===== src/rtl/eth_traffic_sequencer.sv =====
// Burst-test sequencer for the TX side of ethernet_interface_top.
// It latches a run configuration and sends N frames using the tx_start/tx_fsm_busy
// handshake. Frames are separated by a programmable idle gap, and the payload size
// can be swept between runs of frames. At the end it waits for the RX counter to
// account for every frame and reports pass/fail with an error code.
//
// Ports:
//   i_main_clk, i_rst          clock, asynchronous active-high reset
//   i_run, i_abort             start pulse (IDLE/DONE only), abort level
//   i_num_packets .. i_timeout run configuration, latched on an accepted run
//   i_tx_fsm_busy              core TX busy
//   i_rx_packet_count          core RX frame counter (wraps)
//   o_tx_start .. o_lfsr_seed  core control, all registered
//   o_busy, o_done, o_pass     run status
//   o_err_code                 0 ok, 1 start timeout, 2 end timeout,
//                              3 drain timeout, 4 abort
//   o_tx_sent, o_rx_seen       frame counters for the current run
module eth_traffic_sequencer #(
  parameter int unsigned CNT_W = 16,
  parameter int unsigned RXC_W = 10
) (
  input  logic             i_main_clk,
  input  logic             i_rst,
  input  logic             i_run,
  input  logic             i_abort,
  input  logic [CNT_W-1:0] i_num_packets,
  input  logic [15:0]      i_payload_min,
  input  logic [15:0]      i_payload_max,
  input  logic [15:0]      i_payload_step,
  input  logic             i_use_lfsr,
  input  logic [31:0]      i_lfsr_seed,
  input  logic [15:0]      i_gap_count,
  input  logic [CNT_W-1:0] i_frame_gap,
  input  logic [CNT_W-1:0] i_timeout,
  input  logic             i_tx_fsm_busy,
  input  logic [RXC_W-1:0] i_rx_packet_count,
  output logic             o_tx_start,
  output logic             o_tx_use_lfsr,
  output logic             o_lfsr_seed_rst,
  output logic             o_rx_rst_waddr,
  output logic [15:0]      o_tx_payload_size,
  output logic [15:0]      o_tx_gap_count,
  output logic [31:0]      o_lfsr_seed,
  output logic             o_busy,
  output logic             o_done,
  output logic             o_pass,
  output logic [2:0]       o_err_code,
  output logic [CNT_W-1:0] o_tx_sent,
  output logic [CNT_W-1:0] o_rx_seen
);

  localparam int unsigned PAY_W = 16;

  localparam logic [2:0] S_IDLE      = 3'd0;
  localparam logic [2:0] S_SETUP     = 3'd1;
  localparam logic [2:0] S_WAIT_IDLE = 3'd2;
  localparam logic [2:0] S_START     = 3'd3;
  localparam logic [2:0] S_WAIT_END  = 3'd4;
  localparam logic [2:0] S_GAP       = 3'd5;
  localparam logic [2:0] S_DRAIN     = 3'd6;
  localparam logic [2:0] S_DONE      = 3'd7;

  localparam logic [2:0] ERR_NONE  = 3'd0;
  localparam logic [2:0] ERR_START = 3'd1;
  localparam logic [2:0] ERR_END   = 3'd2;
  localparam logic [2:0] ERR_DRAIN = 3'd3;
  localparam logic [2:0] ERR_ABORT = 3'd4;

  logic [2:0]       state, state_nx;
  logic [2:0]       err_nx;
  logic [CNT_W-1:0] timer;
  logic [CNT_W-1:0] num_q, gap_q, tmo_q, tmo_lim;
  logic [PAY_W-1:0] pmin_q, pmax_q, pstep_q, pay_nx;
  logic [PAY_W:0]   pay_sum;
  logic [RXC_W-1:0] rx_prev, rx_delta;
  logic             run_ok, active, tmo_hit, hs_done, frame_next;

  assign run_ok   = i_run && (state == S_IDLE || state == S_DONE);
  assign active   = (state != S_IDLE) && (state != S_DONE);
  assign tmo_lim  = (tmo_q == '0) ? '1 : tmo_q;
  assign tmo_hit  = (timer == tmo_lim - CNT_W'(1));
  assign hs_done  = (state == S_START) && i_tx_fsm_busy;
  assign rx_delta = i_rx_packet_count - rx_prev;

  // Next payload in 17 bits so that overflow past 0xFFFF also wraps to min.
  assign pay_sum = {1'b0, o_tx_payload_size} + {1'b0, pstep_q};
  assign pay_nx  = (pay_sum > {1'b0, pmax_q}) ? pmin_q : pay_sum[PAY_W-1:0];

  assign frame_next = (state == S_WAIT_END) &&
                      (state_nx == S_GAP || state_nx == S_START);

  // Next-state and error-code logic; abort overrides every other transition.
  always_comb begin
    state_nx = state;
    err_nx   = o_err_code;
    case (state)
      S_IDLE, S_DONE: begin
        if (i_run) begin
          err_nx   = ERR_NONE;
          state_nx = (i_num_packets == '0) ? S_DONE : S_SETUP;
        end
      end
      S_SETUP: state_nx = S_WAIT_IDLE;
      S_WAIT_IDLE: begin
        if (!i_tx_fsm_busy) begin
          state_nx = S_START;
        end else if (tmo_hit) begin
          state_nx = S_DONE;
          err_nx   = ERR_START;
        end
      end
      S_START: begin
        if (i_tx_fsm_busy) begin
          state_nx = S_WAIT_END;
        end else if (tmo_hit) begin
          state_nx = S_DONE;
          err_nx   = ERR_START;
        end
      end
      S_WAIT_END: begin
        if (!i_tx_fsm_busy) begin
          if (o_tx_sent < num_q) state_nx = (gap_q == '0) ? S_START : S_GAP;
          else                   state_nx = S_DRAIN;
        end else if (tmo_hit) begin
          state_nx = S_DONE;
          err_nx   = ERR_END;
        end
      end
      S_GAP: begin
        if (timer == gap_q - CNT_W'(1)) state_nx = S_START;
      end
      S_DRAIN: begin
        if (o_rx_seen == num_q) begin
          state_nx = S_DONE;
        end else if (tmo_hit) begin
          state_nx = S_DONE;
          err_nx   = ERR_DRAIN;
        end
      end
      default: state_nx = S_IDLE;
    endcase
    if (active && i_abort) begin
      state_nx = S_DONE;
      err_nx   = ERR_ABORT;
    end
  end

  // State, per-state timer, configuration and registered outputs.
  always_ff @(posedge i_main_clk or posedge i_rst) begin
    if (i_rst) begin
      state             <= S_IDLE;
      timer             <= '0;
      num_q             <= '0;
      gap_q             <= '0;
      tmo_q             <= '0;
      pmin_q            <= '0;
      pmax_q            <= '0;
      pstep_q           <= '0;
      rx_prev           <= '0;
      o_tx_start        <= 1'b0;
      o_tx_use_lfsr     <= 1'b0;
      o_lfsr_seed_rst   <= 1'b0;
      o_rx_rst_waddr    <= 1'b0;
      o_tx_payload_size <= '0;
      o_tx_gap_count    <= '0;
      o_lfsr_seed       <= '0;
      o_busy            <= 1'b0;
      o_done            <= 1'b0;
      o_pass            <= 1'b0;
      o_err_code        <= '0;
      o_tx_sent         <= '0;
      o_rx_seen         <= '0;
    end else begin
      state           <= state_nx;
      timer           <= (state_nx != state) ? '0 : timer + CNT_W'(1);
      o_err_code      <= err_nx;
      o_busy          <= (state_nx != S_IDLE) && (state_nx != S_DONE);
      o_done          <= (state_nx == S_DONE);
      o_pass          <= (state_nx == S_DONE) && (err_nx == ERR_NONE);
      o_tx_start      <= (state_nx == S_START);
      o_lfsr_seed_rst <= (state_nx == S_SETUP);
      o_rx_rst_waddr  <= (state_nx == S_SETUP);
      if (run_ok) begin
        num_q          <= i_num_packets;
        gap_q          <= i_frame_gap;
        tmo_q          <= i_timeout;
        pmin_q         <= i_payload_min;
        pmax_q         <= i_payload_max;
        pstep_q        <= i_payload_step;
        o_tx_use_lfsr  <= i_use_lfsr;
        o_lfsr_seed    <= i_lfsr_seed;
        o_tx_gap_count <= i_gap_count;
        o_tx_sent      <= '0;
        o_rx_seen      <= '0;
      end else begin
        // A completed handshake counts even when an abort wins the same cycle.
        if (hs_done) o_tx_sent <= o_tx_sent + CNT_W'(1);
        // SETUP takes the reference count; later states accumulate modular deltas.
        if (state == S_SETUP) begin
          rx_prev           <= i_rx_packet_count;
          o_tx_payload_size <= pmin_q;
        end else if (state != S_IDLE) begin
          rx_prev   <= i_rx_packet_count;
          o_rx_seen <= o_rx_seen + CNT_W'(rx_delta);
        end
        if (frame_next) o_tx_payload_size <= pay_nx;
      end
    end
  end

endmodule


===== config.mk =====
export PLATFORM = asap7
export DESIGN_NAME = eth_traffic_sequencer
export DESIGN_NICKNAME = d
export VERILOG_FILES = /design/src/rtl/eth_traffic_sequencer.sv
export SDC_FILE = /design/constraint.sdc
export NUM_CORES = 1
export LEC_CHECK = 0
export ABC_AREA = 1
export ABC_CLOCK_PERIOD_IN_PS = 550
export BUFFER_PORTS_ARGS = -buffer_cell BUFx4_ASAP7_75t_R
export CORE_MARGIN = 1
export CORE_UTILIZATION = 59
export CORNER = BC
export CTS_CLUSTER_DIAMETER = 10
export CTS_CLUSTER_SIZE = 25
export DETAILED_ROUTE_END_ITERATION = 6
export PLACE_DENSITY_LB_ADDON = 0.12
export SETUP_SLACK_MARGIN = 2.0
export SLEW_MARGIN = 30
export SYNTH_ARGS = -nofsm -noshare
export SYNTH_HDL_FRONTEND = slang
export SYNTH_SLANG_ARGS = --single-unit
export TNS_END_PERCENT = 10

===== constraint.sdc =====
# times in ps, capacitances in fF
create_clock -name i_main_clk -period 550 [get_ports i_main_clk]
set_input_delay 55 -clock i_main_clk [delete_from_list [all_inputs] [get_ports i_main_clk]]
set_output_delay 55 -clock i_main_clk [all_outputs]
set_load 5 [all_outputs]

===== asap7_excerpts/config.mk =====
# Excerpt of asap7/config.mk
# The design's config.mk overrides what is set with ?=.
export DONT_USE_CELLS          = *x1p*_ASAP7* *xp*_ASAP7*
export DONT_USE_CELLS          += SDF* ICG*
export MIN_ROUTING_LAYER       ?= M2
export MIN_CLK_ROUTING_LAYER   ?= M4
export MAX_ROUTING_LAYER       ?= M7

===== asap7_excerpts/tech.lef =====
# Excerpt of asap7/lef/asap7_tech_1x_201209.lef
LAYER M2
  TYPE ROUTING ;
  DIRECTION HORIZONTAL ;
  WIDTH 0.018 ;
  PITCH 0.045 0.036 ;
END M2
LAYER M3
  TYPE ROUTING ;
  DIRECTION VERTICAL ;
  PITCH 0.036 ;
  WIDTH 0.018 ;
END M3
LAYER M4
  TYPE ROUTING ;
  DIRECTION HORIZONTAL ;
  PITCH 0.048 ;
  WIDTH 0.024 ;
END M4
LAYER M5
  TYPE ROUTING ;
  DIRECTION VERTICAL ;
  PITCH 0.048 ;
  WIDTH 0.024 ;
END M5
LAYER M6
  TYPE ROUTING ;
  DIRECTION HORIZONTAL ;
  PITCH 0.064 ;
  WIDTH 0.032 ;
END M6
LAYER M7
  TYPE ROUTING ;
  DIRECTION VERTICAL ;
  PITCH 0.064 ;
  WIDTH 0.032 ;
  TYPE ROUTING ;
  DIRECTION VERTICAL ;
END M7
# Excerpt of asap7/lef/asap7sc7p5t_28_R_1x_220121a.lef
SITE asap7sc7p5t
  CLASS CORE ;
  SIZE 0.054 BY 0.270 ;
END asap7sc7p5t

===== asap7_excerpts/setRC.tcl =====
# Excerpt of asap7/setRC.tcl
# kohm/um and fF/um, for estimates until the routed wires are extracted.
set_layer_rc -layer M2 -resistance 4.62311E-02 -capacitance 1.84542E-01
set_layer_rc -layer M3 -resistance 3.63251E-02 -capacitance 1.53955E-01
set_layer_rc -layer M4 -resistance 2.03083E-02 -capacitance 1.89434E-01
set_layer_rc -layer M5 -resistance 1.93005E-02 -capacitance 1.71593E-01
set_layer_rc -layer M6 -resistance 1.18619E-02 -capacitance 1.76146E-01
set_layer_rc -layer M7 -resistance 1.25311E-02 -capacitance 1.47030E-01
set_wire_rc -signal -resistance 3.23151E-02 -capacitance 1.73323E-01
set_wire_rc -clock -resistance 5.13971E-02 -capacitance 1.44549E-01

===== asap7_excerpts/cells.lib =====
/* Excerpt of the cell library that the flow read, with its values unchanged. It holds, for a
   selection of cell families, the type with the most instances after synthesis of run 1. It also
   covers part of the worst setup path after synthesis of run 1. Delay tables are given for some
   arcs of that path, cut to the rows and columns near its slews and loads. Where several tables fit
   an arc's edges, the slowest sets its delay; tables that set no delay on this path are left out.
   Units and nominal conditions, the same in each file, are given once. Other cells, attributes and
   tables are omitted. */
/* asap7/lib/NLDM/asap7sc7p5t_AO_RVT_FF_nldm_211120.lib.gz */
library (asap7sc7p5t_AO_RVT_FF_nldm_211120) {
  delay_model : table_lookup;
  capacitive_load_unit (1,ff);
  leakage_power_unit : "1pW";
  time_unit : "1ps";
  voltage_unit : "1V";
  input_threshold_pct_fall : 50;
  input_threshold_pct_rise : 50;
  nom_temperature : 0;
  nom_voltage : 0.77;
  output_threshold_pct_fall : 50;
  output_threshold_pct_rise : 50;
  slew_lower_threshold_pct_fall : 10;
  slew_lower_threshold_pct_rise : 10;
  slew_upper_threshold_pct_fall : 90;
  slew_upper_threshold_pct_rise : 90;
  operating_conditions (PVT_0P77V_0C) {
    process : 1;
    temperature : 0;
    voltage : 0.77;
  }
  lu_table_template (delay_template_7x7_x1) {
    variable_1 : input_net_transition;
    variable_2 : total_output_net_capacitance;
  }
  cell (AO21x1_ASAP7_75t_R) {
    area : 0.08748;
    leakage_power () {
      value : 82.0151;
    }
    pin (Y) {
      direction : output;
      function : "(A1 * A2) + (B)";
    }
    pin (A1) {
      direction : input;
      capacitance : 0.620008;
    }
    pin (A2) {
      direction : input;
      capacitance : 0.634173;
    }
    pin (B) {
      direction : input;
      capacitance : 0.634463;
    }
  }
  cell (AOI22x1_ASAP7_75t_R) {
    area : 0.1458;
    pin (Y) {
      direction : output;
      function : "(!A1 * !B1) + (!A1 * !B2) + (!A2 * !B1) + (!A2 * !B2)";
      timing () {
        related_pin : "A1";
        timing_sense : negative_unate;
        timing_type : combinational;
        when : "(A2 * !B1 * B2)";
        cell_fall (delay_template_7x7_x1) {
          index_1 ("20, 40");
          index_2 ("1.44, 2.88");
          values ( \
            "9.9181, 13.3392", \
            "12.0172, 16.0072" \
          );
        }
      }
    }
    pin (A1) {
      direction : input;
      capacitance : 1.19891;
    }
    pin (A2) {
      direction : input;
      capacitance : 1.33496;
    }
    pin (B1) {
      direction : input;
      capacitance : 1.10319;
    }
    pin (B2) {
      direction : input;
      capacitance : 1.24856;
    }
  }
}
/* asap7/lib/NLDM/asap7sc7p5t_INVBUF_RVT_FF_nldm_220122.lib.gz */
library (asap7sc7p5t_INVBUF_RVT_FF_nldm_211120) {
  lu_table_template (delay_template_7x7_x1) {
    variable_1 : input_net_transition;
    variable_2 : total_output_net_capacitance;
  }
  cell (INVx1_ASAP7_75t_R) {
    area : 0.04374;
    leakage_power () {
      value : 32.6162;
    }
    pin (Y) {
      direction : output;
      function : "!A";
      timing () {
        related_pin : "A";
        timing_sense : negative_unate;
        timing_type : combinational;
        cell_fall (delay_template_7x7_x1) {
          index_1 ("10, 20, 40, 80, 160");
          index_2 ("0.72, 1.44, 2.88, 5.76, 11.52");
          values ( \
            "5.91043, 7.93671, 11.3697, 17.9746, 31.2557", \
            "7.4414, 10.1602, 14.3589, 21.2492, 34.4354", \
            "9.35102, 13.0167, 18.6943, 27.2499, 40.9069", \
            "11.6061, 16.525, 24.021, 35.6269, 53.035", \
            "14.0438, 20.6049, 30.6629, 45.8437, 69.4384" \
          );
        }
      }
    }
    pin (A) {
      direction : input;
      capacitance : 0.683716;
    }
  }
}
/* asap7/lib/NLDM/asap7sc7p5t_SIMPLE_RVT_FF_nldm_211120.lib.gz */
library (asap7sc7p5t_SIMPLE_RVT_FF_nldm_250407) {
  lu_table_template (delay_template_7x7) {
    variable_1 : input_net_transition;
    variable_2 : total_output_net_capacitance;
  }
  cell (AND3x1_ASAP7_75t_R) {
    area : 0.08748;
    cell_leakage_power : 64.4823;
    leakage_power () {
      value : 64.4823;
    }
    pin (Y) {
      direction : output;
      function : "(A * B * C)";
    }
    pin (A) {
      direction : input;
      capacitance : 0.653322;
    }
    pin (B) {
      direction : input;
      capacitance : 0.612447;
    }
    pin (C) {
      direction : input;
      capacitance : 0.645417;
    }
  }
  cell (FAx1_ASAP7_75t_R) {
    area : 0.20412;
    pin (CON) {
      direction : output;
      function : "(!A * !B) + (!A * !CI) + (!B * !CI)";
      timing () {
        related_pin : "CI";
        timing_sense : negative_unate;
        timing_type : combinational;
        when : "(!A * B)";
        cell_rise (delay_template_7x7) {
          index_1 ("10, 20, 40");
          index_2 ("0.72, 1.44, 2.88, 5.76");
          values ( \
            "14.9002, 18.8075, 26.4331, 41.4159", \
            "17.9819, 21.8717, 29.5052, 44.5427", \
            "23.0376, 27.7676, 35.8551, 50.8996" \
          );
        }
      }
    }
    pin (SN) {
      direction : output;
      function : "(A * B * !CI) + (A * !B * CI) + (!A * B * CI) + (!A * !B * !CI)";
    }
    pin (A) {
      direction : input;
      capacitance : 2.04328;
    }
    pin (B) {
      direction : input;
      capacitance : 2.24198;
    }
    pin (CI) {
      direction : input;
      capacitance : 1.65129;
    }
  }
  cell (XOR2x2_ASAP7_75t_R) {
    area : 0.16038;
    pin (Y) {
      direction : output;
      function : "(A * !B) + (!A * B)";
      timing () {
        related_pin : "A";
        timing_sense : non_unate;
        timing_type : combinational;
        cell_rise (delay_template_7x7) {
          index_1 ("10, 20, 40");
          index_2 ("1.44, 2.88, 5.76");
          values ( \
            "24.9618, 27.5928, 32.0635", \
            "27.5547, 30.1879, 34.6614", \
            "31.3886, 34.001, 38.463" \
          );
        }
      }
    }
    pin (A) {
      direction : input;
      capacitance : 0.995826;
    }
    pin (B) {
      direction : input;
      capacitance : 1.08174;
    }
  }
}
/* asap7/lib/NLDM/asap7sc7p5t_SEQ_RVT_FF_nldm_220123.lib */
library (asap7sc7p5t_SEQ_RVT_FF_nldm_220123) {
  cell (DFFASRHQNx1_ASAP7_75t_R) {
    area : 0.37908;
    leakage_power () {
      value : 190.671;
    }
    pin (QN) {
      direction : output;
      function : "IQN";
    }
    pin (CLK) {
      direction : input;
      capacitance : 0.503152;
    }
    pin (D) {
      direction : input;
      capacitance : 0.623429;
    }
    pin (RESETN) {
      direction : input;
      capacitance : 0.802909;
    }
    pin (SETN) {
      direction : input;
      capacitance : 1.16446;
    }
    ff (IQN,IQNN) {
      clear : "!SETN";
      clocked_on : "CLK";
      next_state : "!D";
      preset : "!RESETN";
    }
  }
}

Word-level counts from Yosys, hierarchy flattened

Cells that the tools add are included.

Bits in registers: 230
Latch bits: 0
Bits in writable memories: 0
Bits in read-only memories: 0
Input bits: 160
Output and inout bits: 106
Word-level logic and storage cells: 107
Memories: 0

Add/sub/neg operators: 7
Multipliers: 0
Divide/modulo/power cells: 0
Magnitude comparators: 2
Equal/unequal tests: 18
Shift-type cells: 0
Multiplexer cells: 34
Bitwise operators: 1
Reductions and logical operators: 24

Operators with widths:

| operator                                           | number |
|---|---|
| 2-to-1 mux 16 bit                                  | 10 |
| 2-to-1 mux 3 bit                                   | 20 |
| == test 16 bit                                     | 3 |
| zero test 16 bit                                   | 3 |
| adder 16 x 1 -> 16 bit, second input constant      | 2 |
| subtractor 16 x 1 -> 16 bit, second input constant | 2 |
| case mux 3 bit (7 select lines)                    | 1 |
| 2-to-1 mux 10 bit                                  | 2 |
| == test 3 bit, second input constant               | 6 |
| adder 16 x 16 -> 17 bit                            | 1 |
| > comparator 17 x 16 -> 1 bit                      | 1 |
| adder 16 x 10 -> 16 bit                            | 1 |
| < comparator 16 bit                                | 1 |
| case mux 3 bit (5 select lines)                    | 1 |
| subtractor 10 bit                                  | 1 |
| == test 3 x 2 -> 1 bit, second input constant      | 3 |
| nonzero test 2 bit                                 | 4 |
| logical AND 1 bit                                  | 7 |
| == test 3 x 1 -> 1 bit, second input constant      | 2 |
| zero test 3 bit                                    | 2 |
| inequality test 3 bit, second input constant       | 2 |
| AND reduction 2 bit                                | 3 |
| nonzero test 3 bit                                 | 2 |
| inequality test 3 bit                              | 1 |
| 4 further kinds                                    | 5 |

Longest topological paths before layout

Gate-level depths: netlist of run 1.

Word-level depth: 13
Depth in mapped cells: 25
Depth with buffers taken out: 24

Worst setup path after synthesis of run 1

No wires, ideal clock.

Kind: reg2reg
Start: register o_tx_payload_size[1]
End: register o_tx_payload_size[0]
Library setup time: 15.3 ps
Data arrival time: 468.3 ps
Data required time: 534.7 ps
Path slack: 66.5 ps
Cell stages (with the launch flop): 24
Buffers on the path: 1
Period minus slack after synthesis: 483.5 ps
Cell sequence: DFFASRHQNx1 -> INVx1 -> FAx1 -> INVx1 -> FAx1 -> INVx1 -> FAx1 -> INVx1 -> AND3x1 -> OAI21x1 -> AOI22x1 -> FAx1 -> XNOR2x2 -> XOR2x2 -> AND3x1 -> NAND3x1 -> NOR2x1 -> INVx1 -> AOI21x1 -> BUFx3 -> NAND2x1 -> NAND2x1 -> AOI21x1 -> OAI21x1

Longest elaborated chain between the ends: 4

RTL lines:

| item                          | line | RTL |
|---|---|---|
| from (decl)                   | 41   | `output logic [15:0] o_tx_payload_size,` |
| from (signal assigned)        | 201  | `o_tx_payload_size <= pmin_q;` |
| from (signal assigned)        | 206  | `if (frame_next) o_tx_payload_size <= pay_nx;` |
| adder 16 x 16 -> 17 bit       | 86   | `assign pay_sum = {1'b0, o_tx_payload_size} + {1'b0, pstep_q};` |
| > comparator 17 x 16 -> 1 bit | 87   | `assign pay_nx = (pay_sum > {1'b0, pmax_q}) ? pmin_q : pay_sum[PAY_W-1:0];` |
| 2-to-1 mux 16 bit             | 87   |  |
| 2-to-1 mux 16 bit             | 206  |  |

No other way between the ends.
A chain may end at the register's enable or synchronous reset.

Final worst setup path of run 1

Start: register pstep_q[0]
End: register o_tx_payload_size[3]

Longest elaborated chain between the ends: 4

RTL lines:

| item                          | line | RTL |
|---|---|---|
| from (decl)                   | 73   | `logic [PAY_W-1:0] pmin_q, pmax_q, pstep_q, pay_nx;` |
| from (signal assigned)        | 189  | `pstep_q <= i_payload_step;` |
| adder 16 x 16 -> 17 bit *     | 86   |  |
| > comparator 17 x 16 -> 1 bit | 87   |  |
| 2-to-1 mux 16 bit *           | 87   |  |
| 2-to-1 mux 16 bit *           | 206  |  |

Mark *: on every way between the ends. The rest lies on a longest branch, timed or not.

The excerpt's cells in the synthesized netlist of run 1

Instances and area:

| cell type        | number | area of all instances (um^2) |
|---|---|---|
| INVx1            | 325    | 14.216 |
| DFFASRHQNx1      | 230    | 87.188 |
| AO21x1           | 196    | 17.146 |
| AND3x1           | 160    | 13.997 |
| XOR2x2           | 82     | 13.151 |
| FAx1             | 14     | 2.858 |
| AOI22x1          | 7      | 1.021 |
| other types (34) | 761    | 80.832 |
| total            | 1775   | 230.408 |

Slew, load and delay along the worst setup path after synthesis of run 1

No wires, ideal clock.

Kind: reg2reg
Clock arrival at the launching flip-flop: 0.0 ps

Arcs:

| cell type   | timing arc | transitions  | slew at the input (ps) | fanout | load capacitance (fF) | arc delay (ps) | arrival at the output (ps) |
|---|---|---|---|---|---|---|---|
| DFFASRHQNx1 | CLK -> QN  | rise -> rise | 0.0                    | 1      | 0.68                  | 35.3           | 35.3 |
| INVx1       | A -> Y     | rise -> fall | 13.2                   | 3      | 8.09                  | 24.4           | 59.6 |
| FAx1        | A -> CON   | fall -> rise | 41.2                   | 1      | 0.68                  | 21.6           | 81.2 |
| INVx1       | A -> Y     | rise -> fall | 29.3                   | 1      | 1.65                  | 12.2           | 93.4 |
| FAx1        | CI -> CON  | fall -> rise | 14.9                   | 3      | 3.02                  | 28.7           | 122.1 |
| INVx1       | A -> Y     | rise -> fall | 52.5                   | 2      | 2.74                  | 19.8           | 141.9 |
| FAx1        | CI -> CON  | fall -> rise | 24.8                   | 2      | 1.99                  | 26.2           | 168.1 |
| INVx1       | A -> Y     | rise -> fall | 42.9                   | 5      | 5.03                  | 25.6           | 193.7 |
| AND3x1      | C -> Y     | fall -> fall | 32.9                   | 2      | 2.51                  | 23.3           | 217.0 |
| OAI21x1     | A2 -> Y    | fall -> rise | 15.0                   | 4      | 4.29                  | 19.2           | 236.2 |
| AOI22x1     | A1 -> Y    | rise -> fall | 32.0                   | 2      | 2.74                  | 14.6           | 250.8 |
| FAx1        | CI -> CON  | fall -> rise | 25.4                   | 1      | 1.08                  | 21.4           | 272.2 |
| XNOR2x2     | A -> Y     | rise -> fall | 33.3                   | 3      | 2.60                  | 32.5           | 304.6 |
| XOR2x2      | A -> Y     | fall -> rise | 11.8                   | 2      | 1.19                  | 25.0           | 329.6 |
| AND3x1      | B -> Y     | rise -> rise | 8.5                    | 1      | 1.42                  | 20.0           | 349.6 |
| NAND3x1     | A -> Y     | rise -> fall | 13.3                   | 1      | 1.10                  | 7.9            | 357.5 |
| NOR2x1      | B -> Y     | fall -> rise | 13.0                   | 2      | 1.93                  | 11.5           | 369.0 |
| INVx1       | A -> Y     | rise -> fall | 15.9                   | 1      | 1.24                  | 8.6            | 377.6 |
| AOI21x1     | A1 -> Y    | fall -> rise | 10.2                   | 7      | 7.17                  | 25.0           | 402.6 |
| BUFx3       | A -> Y     | rise -> rise | 52.4                   | 10     | 10.79                 | 30.2           | 432.8 |
| NAND2x1     | B -> Y     | rise -> fall | 25.3                   | 1      | 1.08                  | 9.2            | 442.0 |
| NAND2x1     | B -> Y     | fall -> rise | 12.0                   | 1      | 1.09                  | 9.4            | 451.5 |
| AOI21x1     | A2 -> Y    | rise -> fall | 13.0                   | 1      | 1.08                  | 8.1            | 459.6 |
| OAI21x1     | A2 -> Y    | fall -> rise | 10.6                   | 1      | 0.62                  | 8.6            | 468.3 |

Data arrival time: 468.3 ps
Data required time: 534.7 ps
Path slack: 66.5 ps

==> metrics.json, run 1 <==
{
  "status": "finished, final reports clean",
  "cts_tree": "done",
  "cts_root_buf": "BUFx4_ASAP7_75t_R",
  "final_max_slew_viol_count": 0,
  "layout_min_cycle_time_ps": 492,
  "gp_congestion": 0.598,
  "wl_per_cell_um": 2.03,
  "synth-seq-area-share_pct": 37.8,
  "cp-start-kind": "register",
  "largest_net_degree_at_the_start_of_global_routing": 139,
  "synth.lib_cells_used.distinct": 41,
  "num-nets-final": 2437,
  "avgSynthCellArea_um2": 0.130,
  "post_synth_instance_area_um2": 230,
  "total_setup_buffers_inserted_after_cts": 0,
  "unrepaired_setup_endpoints_after_global_routing": "false",
  "detail-route-antenna-nets": 0,
  "total_power_mw": 5.05,
  "finalHoldViolations": 0,
  "port_buffers": 265,
  "floorplan.die.height_um": 21.8,
  "detail_route.wirelength_um": 4900,
  "largest_register_ffs": 32,
  "area_delta_synth_final_pct": 19.7,
  "timing.hold.ws_ps": 6.73,
  "layout.cells.most_common": "INVx1_ASAP7_75t_R",
  "fillers": 2084,
  "post_cts_hold_buffer_count": 27,
  "cp_capture_type": "register",
  "clock_sinks": 230,
  "num_vias": 16700,
  "worstSetupPathType": "reg2reg",
  "final_core_utilization_pct": 72.0,
  "min_period_over_period_pct": 89.4,
  "post_cts_resize_count": 0,
  "ctsHtreeMaxLevel": 1,
  "placement_rows": 72,
  "worst_slew_pin_slew_ps": 141,
  "largest_register_by_flop_count": "o_lfsr_seed",
  "post-route-drc-count": 0,
  "cts_max_path_buffers": 3,
  "final-setup-viol-count": 0,
  "most_frequent_cells_in_the_layout": "323 x INVx1_ASAP7_75t_R, 268 x BUFx4_ASAP7_75t_R, 230 x DFFASRHQNx1_ASAP7_75t_R, 230 x TIEHIx1_ASAP7_75t_R, 195 x AO21x1_ASAP7_75t_R",
  "slew_headroom_pct": 56.0,
  "power.static_leakage_nw": 146,
  "postSynth.topFlopCell": "DFFASRHQNx1_ASAP7_75t_R",
  "fp.coreArea_um2": 383,
  "die_area_um2": 474,
  "worst_skew_pair.late_latency_ps": 72,
  "grt_pass1_wl_um": 7810,
  "cellPowerDensity_nw_per_um2": 18300,
  "fmax_ghz": 2.03,
  "diodes": 0,
  "drt-initial-drc-count": 281,
  "grt_util_all_layers_pct": 12.4,
  "drtPass1Iterations": 4,
  "critical_path_required_ps": 604,
  "clock_pin_slew_worst_setup_and_hold_paths_ps": 20,
  "floorplan.initialDensity_pct": 60.1,
  "syn_warnings": 1,
  "die_w_um": 21.8,
  "fin_skew_ps": 6.72,
  "vias_per_cell": 6.90,
  "synthesis.instances": 1775,
  "max_cap_viol_count": 0,
  "timing.critical_path.arrival_ps": 545,
  "drive_gt1_share_pct": 24.8,
  "fin_tns_setup_ps": 0,
  "postSynth.asyncResetShare_pct": 100,
  "floorplan.io_pins": 266,
  "hpwlAfterDp_um": 3750,
  "vias_in_the_first_global_route": 15600,
  "ys_ff_latch": 230,
  "worst-path-max-fanout": 16,
  "hold_path.class": "in2reg",
  "grt_overflow": 0,
  "ir_worst_vdd_mv": 7.80,
  "cts_made_buffers": 15
}
metrics by stage:
step,instance area (um2),instances,setup slack [ps]
CTS,275,2410,59.4
global placement,268,2359,56.7
finish,276,2414,58.3
global route,276,2414,41.2
floorplan,240,2004,58.3
detailed placement,268,2359,50.5
path summary, 6_finish.rpt:
kind                                            from              endpoint  slack, ps  depth (start not counted)
worst max-delay path                      pstep_q[0]  o_tx_payload_size[3]         58                         23
worst min-delay path            i_rx_packet_count[0]            rx_prev[0]          7                          2
worst max register to register            pstep_q[0]  o_tx_payload_size[3]         58                         23
worst min register to register          o_tx_sent[6]          o_tx_sent[6]         42                          1
max in group asynchronous                      i_rst            rx_prev[3]        407                          5
min in group asynchronous                      i_rst           pstep_q[13]         13                          3
cell families after synthesis:
kind of cell | Yosys count | synth area share [%]
buffers and inverters | 397 | 8.68
xor gates and xnor gates | 117 | 8.16
and+or+nand+nor | 597 | 25.1
adders and majority gates | 22 | 1.70
AOI/OAI and AO/OA | 411 | 18.5
DFF | 230 | 37.8
other | 1 | 0.0190
critical path: stages (launching register included):
cell	delay (ps)
DFFASRHQNx1_ASAP7_75t_R	52
NOR2x1_ASAP7_75t_R	14
FAx1_ASAP7_75t_R	17
INVx1_ASAP7_75t_R	12
FAx1_ASAP7_75t_R	31
INVx1_ASAP7_75t_R	21
FAx1_ASAP7_75t_R	33
INVx1_ASAP7_75t_R	16
AND3x1_ASAP7_75t_R	22
OAI21x1_ASAP7_75t_R	21
AOI22x1_ASAP7_75t_R	16
FAx1_ASAP7_75t_R	48
INVx1_ASAP7_75t_R	19
NOR2x1_ASAP7_75t_R	15
NOR2x1_ASAP7_75t_R	17
INVx1_ASAP7_75t_R	11
NOR3x1_ASAP7_75t_R	11
NAND2x1_ASAP7_75t_R	8
AOI21x1_ASAP7_75t_R	9
BUFx3_ASAP7_75t_R	31
OAI21x1_ASAP7_75t_R	12
NAND2x1_ASAP7_75t_R	12
AOI21x1_ASAP7_75t_R	8
OAI21x1_ASAP7_75t_R	11
synth_stat cells, types with 2 or more instances:
cell                     number  area share, %
INVx1_ASAP7_75t_R           325            6.2
DFFASRHQNx1_ASAP7_75t_R     230             38
AO21x1_ASAP7_75t_R          196            7.4
AND3x1_ASAP7_75t_R          160            6.1
NOR2x1_ASAP7_75t_R          151            5.7
NAND2x1_ASAP7_75t_R         148            5.6
XOR2x2_ASAP7_75t_R           82            5.7
OAI21x1_ASAP7_75t_R          81            4.1
AOI21x1_ASAP7_75t_R          79            4.0
BUFx2_ASAP7_75t_R            58            1.8
AND2x2_ASAP7_75t_R           35            1.3
XNOR2x2_ASAP7_75t_R          32            2.2
NAND3x1_ASAP7_75t_R          26            1.8
OA21x2_ASAP7_75t_R           22           0.97
NOR3x1_ASAP7_75t_R           19            1.3
NAND2x2_ASAP7_75t_R          18            1.1
FAx1_ASAP7_75t_R             14            1.2
NOR2x2_ASAP7_75t_R           14           0.89
AO22x1_ASAP7_75t_R           10           0.57
MAJx2_ASAP7_75t_R             8           0.46
AOI22x1_ASAP7_75t_R           7           0.44
OR4x1_ASAP7_75t_R             7           0.31
AND4x1_ASAP7_75t_R            5           0.22
AND5x1_ASAP7_75t_R            4           0.20
BUFx3_ASAP7_75t_R             4           0.15
BUFx6f_ASAP7_75t_R            4           0.25
INVx2_ASAP7_75t_R             4           0.10
OA211x2_ASAP7_75t_R           4           0.20
OAI22x1_ASAP7_75t_R           4           0.25
OR2x2_ASAP7_75t_R             4           0.15
AO32x1_ASAP7_75t_R            3           0.15
AOI211x1_ASAP7_75t_R          3           0.23
OR3x1_ASAP7_75t_R             3           0.11
XOR2x1_ASAP7_75t_R            3           0.23
OR5x1_ASAP7_75t_R             2           0.10
report_power, final:
group          internal [mW]  leakage (nW)  switching, mW  total [mW]
clock network          0.165          3.50          0.228       0.392
logic                   1.48           116           1.99        3.46
registers              0.951          25.7          0.243        1.19
per-layer routing:
metal | GRT usage, % | wire, um | vias to the layer above
M6 | 0 | 1 | 0
M1 | - | - | 6351
M5 | 2.32 | 150 | 4
M4 | 4.91 | 623 | 153
M2 | 27.5 | 1670 | 9143
M7 | 0 | 0 | -
M3 | 26.0 | 2450 | 1016
area by class of cell:
type	count	area [um2]	area share [%]
timing repair buffer	310	31.6	11.4
clock buffer	19	3.18	1.15
tap	144	4.20	1.52
inverter	329	14.5	5.26
multi-input combinational	1147	123	44.7
tie	230	10.1	3.65
clock inverter	5	1.78	0.645
sequential	230	87.2	31.6
Note: power is estimated with default switching activity, not from simulation.
==> run 2: changes to the inputs <==
Settings changed: ABC_CLOCK_PERIOD_IN_PS 550 to 510.
Clock period 550 ps to 510 ps, I/O delays scaled along.
==> run 2 against run 1 <==
Compared with the run above: total power increased by 7.4%; clock power fell by 5%; count of clock-buffer cells in the layout did not move; sequential share of layout area about the same; first-iteration DRC count increased by 22%; die area is the same; clock skew decreased by 0.10 ps; critical endpoint is now o_tx_payload_size[1]; largest power group unchanged; highest routed layer is now M5.
==> metrics.json, run 2 (same netlist as run 1, synthesis figures left out) <==
{
  "port_buffers": {"value": 265, "change": "unchanged"},
  "diodes": {"value": 0, "change": "unchanged"},
  "final-setup-viol-count": {"value": 0, "change": "unchanged"},
  "critPathSlowestCell": "DFFASRHQNx1_ASAP7_75t_R",
  "m4_usage": {"value": 4.64, "unit": "%", "change": "-0.26 points"},
  "gr-usage-m3": {"value": 26.4, "unit": "%", "change": "+0.43 points"},
  "largest_net_degree_at_the_start_of_global_routing": {"value": 116, "change": "-17%"},
  "num_vias": {"value": 16800, "change": "+1.0%"},
  "cp-start-kind": "register",
  "ctsHtreeMaxLevel": {"value": 1, "change": "unchanged"},
  "cp_capture_type": "register",
  "final_max_slew_viol_count": {"value": 0, "change": "unchanged"},
  "max_stage_delay": {"value": 52, "unit": "ps", "change": "about the same"},
  "power.static_leakage": {"value": 146, "unit": "nW", "change": "about the same"},
  "worst_skew_pair.late_latency": {"value": 71, "unit": "ps", "change": "about the same"},
  "post_cts_resize_count": {"value": 0, "change": "unchanged"},
  "reg2reg_from": "pstep_q[0]",
  "status": "finished, final reports clean",
  "num-nets-final": {"value": 2453, "change": "+0.66%"},
  "design_area": {"value": 276, "unit": "um2", "change": "about the same"},
  "clock_pin_slew_worst_setup_and_hold_paths": {"value": 17, "unit": "ps", "change": "-3 ps"},
  "most_frequent_cells_in_the_layout": "323 x INVx1_ASAP7_75t_R, 268 x BUFx4_ASAP7_75t_R, 230 x DFFASRHQNx1_ASAP7_75t_R, 230 x TIEHIx1_ASAP7_75t_R, 195 x AO21x1_ASAP7_75t_R",
  "vias_in_the_first_global_route": {"value": 15900, "change": "+2.0%"},
  "cellPowerDensity": {"value": 19600, "unit": "nW/um2", "change": "+7.3%"},
  "finalHoldViolations": {"value": 0, "change": "unchanged"},
  "worstSetupPathType": "reg2reg",
  "clock_sinks": {"value": 230, "change": "unchanged"},
  "worst_path_dominant_cell_family": "adder cells",
  "hpwlAfterDp": {"value": 3890, "unit": "um", "change": "+3.8%"},
  "detailed_place.area": {"value": 268, "unit": "um2", "change": "+0.18%"},
  "cts_root_buf": "BUFx4_ASAP7_75t_R",
  "floorplan.initialDensity": {"value": 60.1, "unit": "%", "change": "unchanged"},
  "fp.coreArea": {"value": 383, "unit": "um2", "change": "unchanged"},
  "worst_slew_pin_slew": {"value": 228, "unit": "ps", "change": "+87.2 ps"},
  "cts_made_buffers": {"value": 15, "change": "unchanged"},
  "detail-route-antenna-nets": {"value": 0, "change": "unchanged"},
  "max_cap_viol_count": {"value": 0, "change": "unchanged"},
  "gr-max-usage-layer": "M2",
  "rr_endpoint": "o_tx_payload_size[1]",
  "timing.hold.ws": {"value": 4.18, "unit": "ps", "change": "-2.55 ps"},
  "wl_per_cell": {"value": 2.06, "unit": "um", "change": "+1.5%"},
  "timing.reg2reg.setup_slack": {"value": 20, "unit": "ps", "change": "-38 ps"},
  "path_cells": "NOR2x1 > FAx1 > INVx1 > FAx1 > INVx1 > FAx1 > INVx1 > AND3x1 > OAI21x1 > AOI22x1 > FAx1 > XNOR2x2 > XOR2x2 > AND3x1 > NAND3x1 > NOR2x1 > INVx1 > AOI21x1 > BUFx3 > NAND2x1 > NAND2x1 > AOI21x1 > OAI21x1",
  "drt-initial-drc-count": {"value": 344, "change": "+22%"},
  "fmax": {"value": 2.04, "unit": "GHz", "change": "+0.39%"},
  "layout.cells.most_common": "INVx1_ASAP7_75t_R",
  "total_power": {"value": 5.42, "unit": "mW", "change": "+7.4%"},
  "finish.cell_count_without_fillers": {"value": 2429, "change": "+0.62%"},
  "cts_tree": "done",
  "area_delta_synth_final": {"value": 19.7, "unit": "%", "change": "about the same"},
  "grt_overflow": {"value": 0, "change": "unchanged"},
  "drive_gt1_share": {"value": 25.3, "unit": "%", "change": "+0.49 points"},
  "fin_tns_setup": {"value": 0, "unit": "ps", "change": "unchanged"},
  "critical_path_required": {"value": 563, "unit": "ps", "change": "-41 ps"},
  "detail_route.wirelength": {"value": 5010, "unit": "um", "change": "+2.2%"},
  "die_w": {"value": 21.8, "unit": "um", "change": "unchanged"},
  "cts_max_path_buffers": {"value": 3, "change": "unchanged"},
  "grt_util_all_layers": {"value": 12.6, "unit": "%", "change": "+0.23 points"},
  "grt_pass1_wl": {"value": 7970, "unit": "um", "change": "+2.0%"},
  "hold_path.class": "in2async",
  "reg2reg_depth": {"value": 23, "change": "unchanged"},
  "post-route-drc-count": {"value": 0, "change": "unchanged"},
  "gp_congestion": {"value": 0.615, "change": "+2.8%"},
  "die_area": {"value": 474, "unit": "um2", "change": "unchanged"},
  "placed_cells": {"value": 2364, "change": "+0.21%"},
  "largest_register_by_flop_count": "o_lfsr_seed",
  "worst-path-max-fanout": {"value": 16, "change": "unchanged"},
  "min_period_over_period": {"value": 96.0, "unit": "%", "change": "+6.6 points"},
  "unrepaired_setup_endpoints_after_global_routing": "false",
  "vias_per_cell": {"value": 6.93, "change": "+0.38%"},
  "slew_headroom": {"value": 28.7, "unit": "%", "change": "-27 points"},
  "fin_skew": {"value": 6.62, "unit": "ps", "change": "-0.104 ps"},
  "ir_worst_vdd": {"value": 9.07, "unit": "mV", "change": "+16%"},
  "drtPass1Iterations": {"value": 4, "change": "unchanged"},
  "layout_min_cycle_time": {"value": 490, "unit": "ps", "change": "-1.90 ps"},
  "placement_rows": {"value": 72, "change": "unchanged"},
  "cp_num_buf_inv": {"value": 5, "change": "-1"},
  "floorplan.die.height": {"value": 21.8, "unit": "um", "change": "unchanged"},
  "largest_register_ffs": {"value": 32, "change": "unchanged"},
  "floorplan.io_pins": {"value": 266, "change": "unchanged"},
  "globalRoutem2Util": {"value": 28.2, "unit": "%", "change": "+0.73 points"},
  "timing.critical_path.arrival": {"value": 543, "unit": "ps", "change": "-2 ps"}
}
run 2: cell types whose count changed in the layout (fill, tap and decap cells not counted), sizes merged:
cell and delta:
INV +1, CKINVDC -2, BUF +16
run 2: worst reg2reg max path: stages, from the launching register on:
cell	delay, ps
DFFASRHQNx1_ASAP7_75t_R	52
NOR2x1_ASAP7_75t_R	15
FAx1_ASAP7_75t_R	17
INVx1_ASAP7_75t_R	12
FAx1_ASAP7_75t_R	31
INVx1_ASAP7_75t_R	21
FAx1_ASAP7_75t_R	33
INVx1_ASAP7_75t_R	15
AND3x1_ASAP7_75t_R	21
OAI21x1_ASAP7_75t_R	21
AOI22x1_ASAP7_75t_R	17
FAx1_ASAP7_75t_R	23
XNOR2x2_ASAP7_75t_R	33
XOR2x2_ASAP7_75t_R	26
AND3x1_ASAP7_75t_R	21
NAND3x1_ASAP7_75t_R	9
NOR2x1_ASAP7_75t_R	12
INVx1_ASAP7_75t_R	9
AOI21x1_ASAP7_75t_R	9
BUFx3_ASAP7_75t_R	30
NAND2x1_ASAP7_75t_R	18
NAND2x1_ASAP7_75t_R	11
AOI21x1_ASAP7_75t_R	9
OAI21x1_ASAP7_75t_R	11
run 2: timing repair:
item	CTS	global route
setup endpoints to repair	0	15
setup buffers	0	1
endpoints found under the hold margin	27	11
hold buffers	27	11
run 2: through the flow:
step | setup slack (ps) | util, %
floorplan | 22.3 | -
CTS | 16.0 | 71.5
global placement | 21.2 | 70.0
finish | 20.2 | 72.0
detailed placement | 13.4 | 70.0
global route | 2.71 | 72.0
run 2: how the worst max path moves through the flow:
stage	start	end	slack (ps)	cells past startpoint
finish	pstep_q[0]	o_tx_payload_size[1]	20	23
global route	o_tx_payload_size[0]	o_tx_payload_size[6]	3	23
CTS	pstep_q[0]	o_tx_payload_size[6]	16	23
detailed placement	i_rx_packet_count[0]	o_rx_seen[15]	13	23
global placement	i_rx_packet_count[0]	o_rx_seen[15]	21	23
floorplan	i_rst	gap_q[0]	22	1
run 2: final cells by class:
type                            count  area (um2)
Multi-Input combinational cell   1147         123
Fill cell                        2054         107
Sequential cell                   230        87.2
Timing Repair Buffer              326        32.9
Inverter                          329        14.5
Tie cell                          230        10.1
Tap cell                          144        4.20
Clock buffer                       19        2.80
Clock inverter                      4        1.04
run 2: layer usage:
layer	routed length [um]	share of wire [%]	vias up
M1	-	-	6384
M2	1710	34	9241
M3	2520	50	1033
M4	614	12	176
M5	168	3.4	0
M6	0	0	0
M7	0	0	-
run 2: where the power goes:
| group | switching [mW] | total, mW | internal [mW] |
|---|---|---|---|
| combinational | 2.15 | 3.76 | 1.61 |
| clock | 0.228 | 0.374 | 0.145 |
| sequential | 0.263 | 1.29 | 1.03 |
